### src/rtl/shreg_pkg.sv
// Shared definitions for the universal shift register: operation encodings,
// burst FSM states and a helper that classifies which modes may be bursted.
package shreg_pkg;

    localparam logic [2:0] MODE_HOLD = 3'b000;
    localparam logic [2:0] MODE_LOAD = 3'b001;
    localparam logic [2:0] MODE_SHL  = 3'b010;
    localparam logic [2:0] MODE_SHR  = 3'b011;
    localparam logic [2:0] MODE_ROL  = 3'b100;
    localparam logic [2:0] MODE_ROR  = 3'b101;
    localparam logic [2:0] MODE_ASR  = 3'b110;
    localparam logic [2:0] MODE_CLR  = 3'b111;

    typedef enum logic {
        ST_IDLE = 1'b0,
        ST_BUSY = 1'b1
    } state_t;

    // Only the shift/rotate family can be repeated by the burst engine.
    function automatic logic is_burst_mode(input logic [2:0] m);
        return (m == MODE_SHL) || (m == MODE_SHR) || (m == MODE_ROL) ||
               (m == MODE_ROR) || (m == MODE_ASR);
    endfunction

endpackage

### src/rtl/shreg_next_val.sv
// Combinational next-value selector: maps an operation and the current
// register contents (plus serial inputs) to the value loaded on the next edge.
module shreg_next_val
    import shreg_pkg::*;
#(
    parameter int WIDTH = 8
) (
    input  logic [2:0]       mode,
    input  logic [WIDTH-1:0] q,
    input  logic [WIDTH-1:0] d,
    input  logic             sin_l,
    input  logic             sin_r,
    output logic [WIDTH-1:0] q_next
);

    always_comb begin
        q_next = q;
        case (mode)
            MODE_HOLD: q_next = q;
            MODE_LOAD: q_next = d;
            MODE_SHL:  q_next = {q[WIDTH-2:0], sin_l};
            MODE_SHR:  q_next = {sin_r, q[WIDTH-1:1]};
            MODE_ROL:  q_next = {q[WIDTH-2:0], q[WIDTH-1]};
            MODE_ROR:  q_next = {q[0], q[WIDTH-1:1]};
            MODE_ASR:  q_next = {q[WIDTH-1], q[WIDTH-1:1]};
            MODE_CLR:  q_next = '0;
            default:   q_next = q;
        endcase
    end

endmodule

### src/rtl/univ_shift_reg.sv
// Universal shift register with a burst engine that repeats a shift/rotate
// operation nshift times, reporting busy while running and a done pulse at the end.
module univ_shift_reg
    import shreg_pkg::*;
#(
    parameter int               WIDTH   = 8,
    parameter logic [WIDTH-1:0] RST_VAL = '0,
    localparam int              CW      = $clog2(WIDTH + 1)
) (
    input  logic             clk,
    input  logic             r,
    input  logic             en,
    input  logic [2:0]       mode,
    input  logic [WIDTH-1:0] d,
    input  logic             sin_l,
    input  logic             sin_r,
    input  logic             start,
    input  logic [CW-1:0]    nshift,
    output logic [WIDTH-1:0] q,
    output logic             sout_l,
    output logic             sout_r,
    output logic             busy,
    output logic             done
);

    state_t           state, state_n;
    logic [CW-1:0]    count, count_n;
    logic [2:0]       mode_lat, mode_lat_n;
    logic [2:0]       op_mode;
    logic [WIDTH-1:0] q_n, shifted;
    logic             done_n;

    // While bursting the latched op runs; live mode/d/start are ignored.
    assign op_mode = (state == ST_BUSY) ? mode_lat : mode;

    shreg_next_val #(.WIDTH(WIDTH)) u_next_val (
        .mode   (op_mode),
        .q      (q),
        .d      (d),
        .sin_l  (sin_l),
        .sin_r  (sin_r),
        .q_next (shifted)
    );

    always_ff @(posedge clk) begin
        if (r) begin
            state    <= ST_IDLE;
            q        <= RST_VAL;
            count    <= '0;
            mode_lat <= MODE_HOLD;
            done     <= 1'b0;
        end else begin
            state    <= state_n;
            q        <= q_n;
            count    <= count_n;
            mode_lat <= mode_lat_n;
            done     <= done_n;
        end
    end

    always_comb begin
        state_n    = state;
        q_n        = q;
        count_n    = count;
        mode_lat_n = mode_lat;
        done_n     = 1'b0;
        if (en) begin
            case (state)
                ST_IDLE: begin
                    if (start && is_burst_mode(mode)) begin
                        if (nshift == '0) begin
                            done_n = 1'b1;
                        end else begin
                            // First op of the burst happens on the launching edge.
                            q_n        = shifted;
                            mode_lat_n = mode;
                            count_n    = nshift - CW'(1);
                            if (nshift == CW'(1)) done_n  = 1'b1;
                            else                  state_n = ST_BUSY;
                        end
                    end else begin
                        q_n = shifted;
                    end
                end
                ST_BUSY: begin
                    q_n     = shifted;
                    count_n = count - CW'(1);
                    if (count == CW'(1)) begin
                        state_n = ST_IDLE;
                        done_n  = 1'b1;
                    end
                end
                default: state_n = ST_IDLE;
            endcase
        end
    end

    assign busy   = (state == ST_BUSY);
    assign sout_l = q[WIDTH-1];
    assign sout_r = q[0];

endmodule

### config.mk
export PLATFORM = asap7
export DESIGN_NAME = univ_shift_reg
export DESIGN_NICKNAME = d
export VERILOG_FILES = /design/src/rtl/shreg_pkg.sv /design/src/rtl/shreg_next_val.sv /design/src/rtl/univ_shift_reg.sv
export SDC_FILE = /design/constraint.sdc
export NUM_CORES = 1
export LEC_CHECK = 0
export ABC_AREA = 0
export BUFFER_PORTS_ARGS = -buffer_cell BUFx4_ASAP7_75t_R
export CAP_MARGIN = 20
export CELL_PAD_IN_SITES_DETAIL_PLACEMENT = 0
export CELL_PAD_IN_SITES_GLOBAL_PLACEMENT = 1
export CORE_UTILIZATION = 35
export CORNER = WC
export CTS_CLUSTER_SIZE = 30
export DETAILED_ROUTE_END_ITERATION = 7
export GPL_TIMING_DRIVEN = 0
export MAX_ROUTING_LAYER = M5
export PLACE_DENSITY = 0.81
export SLEW_MARGIN = 20
export SYNTH_ARGS = -nofsm -noshare
export SYNTH_HDL_FRONTEND = slang
export SYNTH_SLANG_ARGS = --single-unit
### constraint.sdc
# times in ps, capacitances in fF
create_clock -name clk -period 960 [get_ports clk]
set_clock_uncertainty 5 [all_clocks]
set_input_delay 288 -clock clk [delete_from_list [all_inputs] [get_ports clk]]
set_output_delay 288 -clock clk [all_outputs]
set_load 5 [all_outputs]
# ---- After elaboration in Yosys (flattened, before gate mapping)
# Index checks and enable logic that the tools add are counted.
dict set report op_classes {
  eq_ne 17
  muxes 18
  n_bitwise 3
  n_reduce_logical 11
  addsub 2
}
# cell count
set op_table {}
lappend op_table {{one-hot mux 8 bit (8 select lines)} 1}
lappend op_table {{== test 3 bit, second input constant} 7}
lappend op_table {{2-to-1 mux 8 bit} 2}
lappend op_table {{one-hot mux 8 bit (2 select lines)} 1}
lappend op_table {{== test 3 x 2 -> 1 bit, second input constant} 4}
lappend op_table {{== test 4 x 1 -> 1 bit, second input constant} 2}
lappend op_table {{2-to-1 mux 1 bit} 8}
lappend op_table {{2-to-1 mux 4 bit} 2}
lappend op_table {{one-hot mux 4 bit (2 select lines)} 1}
lappend op_table {{subtractor 4 x 1 -> 4 bit, second input constant} 2}
lappend op_table {{logical NOT 4 bit} 1}
lappend op_table {{logical OR 1 bit} 4}
lappend op_table {{inequality test 2 bit, second input constant} 2}
lappend op_table {{one-hot mux 1 bit (2 select lines)} 2}
lappend op_table {{AND reduction 4 bit} 1}
lappend op_table {{== test 3 x 1 -> 1 bit, second input constant} 1}
lappend op_table {{logical NOT 3 bit} 1}
lappend op_table {{2-to-1 mux 3 bit} 1}
lappend op_table {{inequality test 3 bit, second input constant} 1}
lappend op_table {{NOT 1 bit} 3}
lappend op_table {{AND reduction 3 bit} 1}
lappend op_table {{AND reduction 2 bit} 1}
lappend op_table {{OR reduction 2 bit} 1}
lappend op_table {{logical AND 1 bit} 1}
dict set report totals {
  output_inout_bits 12
  ff_bits 17
  inputBits 21
  word_cells 56
}

# ---- Logic depth before layout (Yosys ltp)
# Gate-level depths: netlist of the first run.
dict set report logic_depth {
  word_depth 8
  ltp_mapped 10
  ltp_nobuf 6
}

# ---- Modules after synthesis
# A second synthesis of the first run with hierarchy kept.
dict set report hier_totals {
  cells_unflattened 193
  area_unflattened_um2 21.899
}
# module cells_per_inst n_inst area_per_inst_um2 seq_area_each_um2
set by_module_without_submodules {}
lappend by_module_without_submodules {univ_shift_reg 137 1 15.703 4.957}
lappend by_module_without_submodules {shreg_next_val 56 1 6.196 0.000}

# ---- Worst setup path after synthesis of the first run
# OpenSTA, ideal clock, no wires.
dict set report synth_path {
  kind {input -> register}
  startpoint {input port mode[2]}
  endpoint {register count[1]}
  arrival_ps 597.9
  slack_ps 348.7
  t_required_ps 946.5
  path_stages 9
  setup_time_ps 8.5
  path_cell_list {BUFx2 > OA21x2 > AO21x1 > AND3x1 > BUFx3 > INVx1 > AO21x1 > AO32x1 > BUFx2}
}
dict set report synth_between {
  elab_chain_cells 8
}
# item line_no
set synth_rtl {}
lappend synth_rtl {{start, declared} univ_shift_reg.sv:13} ;# input logic [2:0] mode,
lappend synth_rtl {{== test 3 x 2 -> 1 bit} shreg_pkg.sv:21} ;# return (m == MODE_SHL) || (m == MODE_SHR) || (m == MODE_ROL) ||
lappend synth_rtl {{logical OR 1 bit (3 in a row)} shreg_pkg.sv:21}
lappend synth_rtl {{logical OR 1 bit *} shreg_pkg.sv:22} ;# (m == MODE_ROR) || (m == MODE_ASR);
lappend synth_rtl {{logical AND 1 bit *} univ_shift_reg.sv:70} ;# if (start && is_burst_mode(mode)) begin
lappend synth_rtl {{inequality test 2 bit (no source line) *} --}
lappend synth_rtl {{AND reduction 3 bit (no source line) *} --}
lappend synth_rtl {{end signal, assigned} univ_shift_reg.sv:55} ;# count <= count_n;
lappend synth_rtl {{end, declared} univ_shift_reg.sv:27} ;# logic [CW-1:0] count, count_n;
# Mark *: on every way between the ends. The rest lies on a longest branch, timed or not.
# A chain may end at the register's enable or synchronous reset.

# ---- Final worst setup path of the first run
dict set report layout_path {
  startpoint {register state (netlist: busy)}
  endpoint {output port busy}
}
# item line_no
set layout_lines {}
lappend layout_lines {{start, declared} univ_shift_reg.sv:26} ;# state_t state, state_n;
lappend layout_lines {{start signal, assigned} univ_shift_reg.sv:53} ;# state <= state_n;
lappend layout_lines {{end, declared} univ_shift_reg.sv:22} ;# output logic busy,
# No word-level cell between the ends.

==> impl.org, run 1 <==
** Outcome
- The run finished with clean final reports.

** Critical path
- Reg2reg path depth :: 10
- The most critical setup path has its endpoint at busy.
- For flop-to-flop paths, the worst setup slack is 491 ps.
- In this run the worst setup path begins at busy.
- Reg2Reg Launch Point :: busy
- Among all stages on the critical path, the largest delay is contributed by DFFHQNx1_ASAP7_75t_R.
- Along the worst path, the maximum fanout reaches 10.
- STA puts the critical path data arrival time at 350 ps.
- Startpoint class of the critical path :: register
- Critical Path RT :: 667 ps
- Crit end category :: output port
- Ordered cell list for the critical path :: BUFx12f -> INVx5 -> BUFx12f -> BUFx2 -> BUFx4
- Reg-to-Reg End :: q[3]
- The critical path is of the register to output port type.
- Most frequent cell on the critical path :: BUFx12f_ASAP7_75t_R
- Stage delay of the slowest cell on the critical path :: 99 ps

** Timing
- Worst slack on hold paths :: 89.63 ps
- Slew @ Worst Pin :: 87.99 ps
- The hold violation total from the final report was 0.
- Highest clock rate :: 1555 MHz
- Setup violations, final :: 0
- The final critical path takes up 66.98% of the cycle.
- Normalized max-slew margin :: 72.50%
- Count of final max-slew check failures :: 0
- In the post-route analysis, the smallest setup slack over all paths is 317.0 ps.
- In the final timing run, aggregate negative setup slack is 0 ps.
- The clock period could shrink to 643.0 ps.
- Setup repair after global routing missed its margin :: false

** Clock network
- Buffers inserted to repair hold after CTS numbered 0.
- Number of sinks on the clock net :: 17
- Number of buffers created by CTS :: 3
- In this run the number of H-tree levels came out at 1.
- Max clock buf depth :: 2
- Clock-pin slew was measured on the worst setup and hold paths at 46 ps.
- TritonCTS built the clock tree.
- Number of post-CTS setup repair buffers :: 0
- Latest clock arrival within the worst-skew pair :: 66 ps
- PostCTS Resize Cnt :: 0
- Clock tree root driver cell :: BUFx2_ASAP7_75t_R

** Run
- The tool flagged a number of max-cap violations equal to 0.

** Pwr
- Relative contribution of combinational cells to total power :: 41.2%
- Internal power :: 31.78 uW
- Sequential fraction of design power :: 40.7%
- Total power of the final layout :: 47.10 uW
- Leak Pwr :: 308.9 nW
- Maximum vdd drop :: 0.4747 mV
- Net switching is 31.87% of the power.
- Dividing total power by cell area gives a power density of 2040 nW/um^2.
- The analysis attributes to net switching a power of 15.01 uW.
- The clock network is responsible for 18.1% of the overall power.

** Global routing
- Grt ovf :: 0
- Global-route wire length before repair :: 618 um
- Largest net degree at the start of global routing :: 11
- Total routing usage reported by global routing :: 7.069%
- Vias in the first global route :: 1435

** Cells and area
- Final Net Count :: 210
- Across the whole layout, storage elements account for 4.957 um^2.
- Cells with a size suffix above 1 make up 41.49% of the layout.
- In the layout the commonest cells are BUFx4_ASAP7_75t_R (30), INVx1_ASAP7_75t_R (17), AO21x1_ASAP7_75t_R (17), DFFHQNx1_ASAP7_75t_R (17), BUFx2_ASAP7_75t_R (15).
- The filler cells instantiated in the layout total 256.
- Cell area after layout :: 23.09 um^2
- Number of antenna diodes :: 0
- In the final layout, the multi-input gates occupy 10.25 um^2.
- Synth-to-Final Area Change :: 26.72%
- Most common cell after layout, fill and taps aside :: BUFx4_ASAP7_75t_R

** Floorplan
- Site row count :: 26
- From left edge to right edge, the die measures 9.216 um.
- From bottom edge to top edge, the die measures 9.216 um.
- Core Region :: 50.42 um^2
- The die covers 84.93 um^2.
- Initial core utilization :: 36.15%
- 33 I/O pins were placed.

** Drt
- Router iterations before antenna repair :: 2
- Using the TritonRoute via totals, the vias-per-cell ratio works out to 6.188.
- Dividing the detail-routed wire length by the instance count gives 1.558 um.
- The detail route stage leaves a number of antenna-violating nets equal to 0.
- The detailed router finished its first iteration with 41 violations.
- Count of unresolved DRC violations after routing :: 0
- Detailed routing inserted a total of 1485 vias.
- The final layout contains routed wiring with a total length of 374 um.

** Synth
- The number of nets in the synthesized netlist is 175.
- Of the synthesized area, sequential elements account for 27.20%.
- For this run, the number of Yosys warnings is 1.
- The synthesized netlist occupies a cell area of 18.23 um^2.
- In this run, synthesis produced a sequential element count of 17.
- Synthesis handed over a netlist of 154 instances.
- Yosys cell types :: 29
- Avg Cell Area, Syn :: 0.1183 um^2

** Worst hold path
- The tightest min-delay check is of the register to register type.
- The worst hold path begins at count[0].

** Place
- Post-place instance area :: 22.80 um^2
- Pre-CTS setup slack :: 290.5 ps
- Input and output buffers added on the ports amount to 30.
- The congestion estimate from routability-driven global placement came to 0.5786.
- Post-DP HPWL :: 292.7 um
## stage by stage
| stage | std cells | utilization [%] |
|---|---|---|
| 2_1_floorplan | 154 | - |
| 3_3_place_gp | 236 | 45.23 |
| 3_5_place_dp | 236 | 45.23 |
| 4_1_cts | 240 | 45.81 |
| 5_1_grt | 240 | 45.81 |
| 6_report | 240 | 45.81 |
## sequential cells by signal (all words and copies together) (netlist names)
signal	count
q	8
count	4
mode_lat	3
busy	1
done	1
## worst max-delay path: cells and delay by family (launching register included)
kind	cells	cell delay [ps]
flip-flops	1	99
buffers and inverters	5	183
## cells by family after synthesis
kind of cell | synth area share, %
xor+xnor | 2.640
buf+inv | 16.56
simple gates | 21.04
flops | 27.20
compound gates | 32.56
## how the worst min path moves through the flow
stage / endpoint / cells past startpoint / slack, ps
floorplan: count[0] / 1 / 82
global placement: count[0] / 1 / 86
detailed placement: count[0] / 1 / 88
CTS: count[0] / 1 / 88
global route: count[0] / 1 / 96
finish: count[0] / 1 / 90
## power groups by stage
stage | sequential [mW] | clock [mW] | combinational [mW]
after floorplan | 0.0198 | 0 | 0.0147
after global placement | 0.0199 | 0 | 0.0193
after detailed placement | 0.0199 | 0 | 0.0194
after CTS | 0.0192 | 0.00864 | 0.0194
after global routing | 0.0193 | 0.00908 | 0.0202
final | 0.0192 | 0.00853 | 0.0194
## metal layers
metal / routed length, um / GRT usage (%) / vias up
M1: - / - / 603
M2: 160 / 12.83 / 781
M3: 171 / 10.50 / 88
M4: 33 / 1.569 / 13
M5: 9 / 1.441 / 0
M6: 0 / - / 0
M7: 0 / - / -
## cell type report
type	instances	share of cell area (%)
Sequential cell	17	21.46
Inverter	18	3.662
Clock buffer	4	1.263
Timing Repair Buffer	30	13.26
Buffer	22	9.407
Tap cell	52	6.566
Multi-Input combinational cell	97	44.38
## synthesized netlist by cell type
cell                  count  area (um^2)
BUFx2_ASAP7_75t_R        11       0.8019
AND4x1_ASAP7_75t_R        1       0.1021
OA211x2_ASAP7_75t_R       4       0.4666
BUFx3_ASAP7_75t_R         8       0.6998
AOI211x1_ASAP7_75t_R      1       0.1750
INVx5_ASAP7_75t_R         1       0.1021
AO32x1_ASAP7_75t_R        9        1.050
AOI221x1_ASAP7_75t_R      1       0.2041
INVx1_ASAP7_75t_R        17       0.7436
OR4x1_ASAP7_75t_R         1       0.1021
DFFHQNx1_ASAP7_75t_R     17        4.957
BUFx6f_ASAP7_75t_R        1       0.1458
AO221x1_ASAP7_75t_R       7        1.021
OAI21x1_ASAP7_75t_R       3       0.3499
AO21x1_ASAP7_75t_R       17        1.487
AND5x1_ASAP7_75t_R        1       0.1166
AND3x1_ASAP7_75t_R        6       0.5249
NAND3x1_ASAP7_75t_R       1       0.1604
OA21x2_ASAP7_75t_R        8       0.8165
BUFx12f_ASAP7_75t_R       2       0.5249
AOI21x1_ASAP7_75t_R       2       0.2333
AND2x4_ASAP7_75t_R        2       0.2916
NAND2x1_ASAP7_75t_R      13        1.137
XNOR2x2_ASAP7_75t_R       3       0.4811
AND2x2_ASAP7_75t_R        3       0.2624
AO22x1_ASAP7_75t_R        1       0.1312
NOR2x1_ASAP7_75t_R        5       0.4374
OR2x2_ASAP7_75t_R         1      0.08748
OR3x1_ASAP7_75t_R         7       0.6124
Power figures use the tool's default switching activity.
==> run 2, diff against run 1 <==
--- a/config.mk
+++ b/config.mk
@@ -16,7 +16,7 @@
 export DETAILED_ROUTE_END_ITERATION = 7
 export GPL_TIMING_DRIVEN = 0
 export MAX_ROUTING_LAYER = M5
-export PLACE_DENSITY = 0.81
+export PLACE_DENSITY = 0.83
 export SLEW_MARGIN = 20
 export SYNTH_ARGS = -nofsm -noshare
 export SYNTH_HDL_FRONTEND = slang
==> constraint.sdc (replaced) <==
# times in ps, capacitances in fF
create_clock -name clk -period 550 [get_ports clk]
set_clock_uncertainty 5 [all_clocks]
set_input_delay 165 -clock clk [delete_from_list [all_inputs] [get_ports clk]]
set_output_delay 165 -clock clk [all_outputs]
set_load 5 [all_outputs]
==> impl.org, run 2 (synthesis results as in run 1) <==
** Floorplan
- Core Region :: 50.42 um^2 (unchanged)
- Die height :: 9.216 um (unchanged)
- The total die area is 84.93 um^2 (unchanged).
- The standard-cell row count was 26 (unchanged).
- The effective utilization at floorplan came to 36.15% (unchanged).
- The count of pins on the block boundary came to 33 (unchanged).
- The x dimension of the die was 9.216 um (unchanged).

** Outcome
- Run status :: finished clean

** Place
- Number of port buffers :: 30 (unchanged)
- Final RePlAce weighted congestion :: 0.5808 (+0.38%)
- Number of placed instances, taps included :: 236 (unchanged)
- Post-DP HPWL :: 292 um (-0.24%)

** Pwr
- Internal power :: 55.48 uW (+75%)
- The proportion of total power due to net switching is 31.91% (+0.039 points).
- Relative contribution of combinational cells to total power :: 41.1% (about the same)
- Total power of the final layout :: 81.93 uW (+74%)
- The clock network power share came to 18.1% (about the same).
- Power density normalized to cell area :: 3547 nW/um^2 (+74%)
- The peak supply drop came to 0.8401 mV (+77%).
- The sequential fraction of design power came to 40.8% (about the same).
- The net switching power came to 26.14 uW (+74%).
- Leak Pwr :: 308.9 nW (unchanged)

** Critical path
- The delay of the slowest critical-path stage is 99 ps (about the same).
- Startpoint class of the critical path :: register
- Cell with the largest stage delay on the worst path :: DFFHQNx1_ASAP7_75t_R
- Reg-to-Reg End :: q[1]
- Crit end category :: output port
- Reg2Reg Launch Point :: busy
- Kind of cell with the highest combined delay on the critical path :: buffers and inverters
- The required time at the worst-slack endpoint came to 380 ps (-287 ps).
- Bufs and invs on worst path :: 5 (unchanged)
- The depth of the worst register-to-register path came to 10 (unchanged).
- The setup path with the least slack is of type register to output port.
- Ordered cell list for the critical path :: BUFx12f -> INVx5 -> BUFx12f -> BUFx2 -> BUFx4
- CP max FO :: 10 (unchanged)
- R2r setup slk :: 76 ps (-415 ps)
- Most frequent cell on the critical path :: BUFx12f_ASAP7_75t_R
- The data arrival time of the worst path came to 351 ps (about the same).

** Cells and area
- Final Net Count :: 210 (unchanged)
- Synth-to-Final Area Change :: 26.72% (unchanged)
- Max reg flops :: 8 (unchanged)
- Finished Layout Cells :: 240 (unchanged)
- Number of antenna diodes :: 0 (unchanged)
- Highest-count cells in the layout ignoring fill and taps :: BUFx4_ASAP7_75t_R (30), INVx1_ASAP7_75t_R (17), AO21x1_ASAP7_75t_R (17), DFFHQNx1_ASAP7_75t_R (17), BUFx2_ASAP7_75t_R (15)
- Leaving out fill and tap cells, the most frequent cell in the layout is BUFx4_ASAP7_75t_R.
- Layout cell share with drive strength beyond 1 :: 41.49% (unchanged)
- The register with the most flip-flops in the final layout is q.
- Registers with the most flip-flops :: q: 8 flops, count: 4 flops, mode_lat: 3 flops

** Worst hold path
- Worst hold path type :: register to register
- Startpoint of the lowest-slack hold path :: count[0]
- The number of cells on the worst hold path came to 1 (unchanged).
- The path with the worst hold slack has its endpoint at count[0].

** Timing
- The setup-violating endpoint count in the final report was 0 (unchanged).
- Normalized max-slew margin :: 71.69% (-0.81 points)
- The hold violation total from the final report was 0 (unchanged).
- Setup repair after global routing missed its margin :: false
- Fin Setup TNS :: 0 ps (unchanged)
- The transition time of the tightest slew-check pin came to 90.59 ps (+2.600 ps).
- Count of final max-slew check failures :: 0 (unchanged)
- Worst slack on hold paths :: 89.15 ps (-0.4835 ps)
- Tcrit/Tclk final :: 94.73%
- Highest clock rate :: 1919 MHz
- Minimum clock period :: 521.0 ps

** Drt
- Routed wire per std cell :: 1.538 um (-1.3%)
- Routed Antenna Nets :: 0 (unchanged)
- The number of detailed-routing iterations run before antenna repair was 4 (+2).
- The number of remaining DRC errors was 0 (unchanged).
- The via count was 1501 (+1.1%).
- The routed wire length came to 369 um (-1.3%).
- The mean number of vias per cell is 6.254 (+1.1%).
- The number of violations reported at the end of detailed-routing iteration 0 came to 59 (+44%).

** Clock network
- Number of buffers created by CTS :: 3 (unchanged)
- Max clock buf depth :: 2 (unchanged)
- TritonCTS built the clock tree.
- The count of clock tree sinks was 17 (unchanged).
- H-Tree Depth :: 1 (unchanged)
- The total of cells resized after clock tree synthesis came to 0 (unchanged).
- Number of post-CTS setup repair buffers :: 0 (unchanged)
- In this run the clock root is driven by a BUFx2_ASAP7_75t_R.
- The clock-pin slew of the registers on the worst-case setup and hold paths came to 46 ps (about the same).
- The post-cts hold buffer count was 0 (unchanged).
- The clock latency reported for the late side of the worst-skew pair is 66 ps (about the same).

** Global routing
- The global-route congestion overflow total was 0 (unchanged).
- The first-pass GRT wire length is 620 um (+0.32%).
- Vias in the first global route :: 1419 (-1.1%)
- The maximum number of pins on one net before global-route repair is 11 (unchanged).
- The total global routing track utilization was 7.200% (+0.13 points).

** Run
- The max-cap violation count is 0 (unchanged).
## run 2: cell counts in the layout (fill, tap and decap cells not counted)
No cell type changed its count.
## run 2: worst max-delay path by stage
stage / startpoint / end / slack, ps / cells after the start
after global routing: busy / busy / 15 / 5
after global placement: nshift[0] / q[0] / 8 / 8
final: busy / busy / 29 / 5
after detailed placement: nshift[0] / q[5] / 4 / 8
after floorplan: mode[2] / count[1] / 62 / 9
after CTS: busy / busy / 28 / 5
## run 2: cell type report
class	instances	area [um^2]
flip-flops and latches	17	4.957
fillers	254	27.32
plain buffers	22	2.172
clock buffers	4	0.2916
multi-input cells	97	10.25
inverters	18	0.8456
well taps	52	1.516
repair buffers	30	3.062
## run 2: power by group through the flow
| stage | registers, mW | clock network [mW] | logic (mW) |
|---|---|---|---|
| after floorplan | 0.0345 | 0 | 0.0255 |
| after global placement | 0.0346 | 0 | 0.0334 |
| after detailed placement | 0.0346 | 0 | 0.0337 |
| after CTS | 0.0334 | 0.0151 | 0.0338 |
| after global routing | 0.0336 | 0.0162 | 0.0352 |
| final | 0.0334 | 0.0148 | 0.0337 |
## run 2: worst reg2reg max path, stage by stage, from the launching register on
cell,delay [ps]
DFFHQNx1_ASAP7_75t_R,98
BUFx12f_ASAP7_75t_R,38
INVx5_ASAP7_75t_R,13
BUFx12f_ASAP7_75t_R,27
OR3x1_ASAP7_75t_R,49
BUFx6f_ASAP7_75t_R,34
AND2x4_ASAP7_75t_R,33
OA21x2_ASAP7_75t_R,40
NOR2x1_ASAP7_75t_R,40
AO32x1_ASAP7_75t_R,54
BUFx3_ASAP7_75t_R,26
## run 2: metal layers
metal  track usage, %  up-vias  wire, um
M1                  -      603         -
M6                  -        0         0
M3              10.25      108       166
M7                  -        -         0
M4              2.282       12        47
M5              1.689        0         9
M2              12.79      778       145
## run 2: through the flow
stage	utilization, %	instance area, um^2	setup slack [ps]
final	45.81	23.09	28.98
after global routing	45.81	23.09	14.90
after CTS	45.81	23.09	27.93
after detailed placement	45.23	22.80	4.181
after global placement	45.23	22.80	8.478
after floorplan	-	18.23	61.67
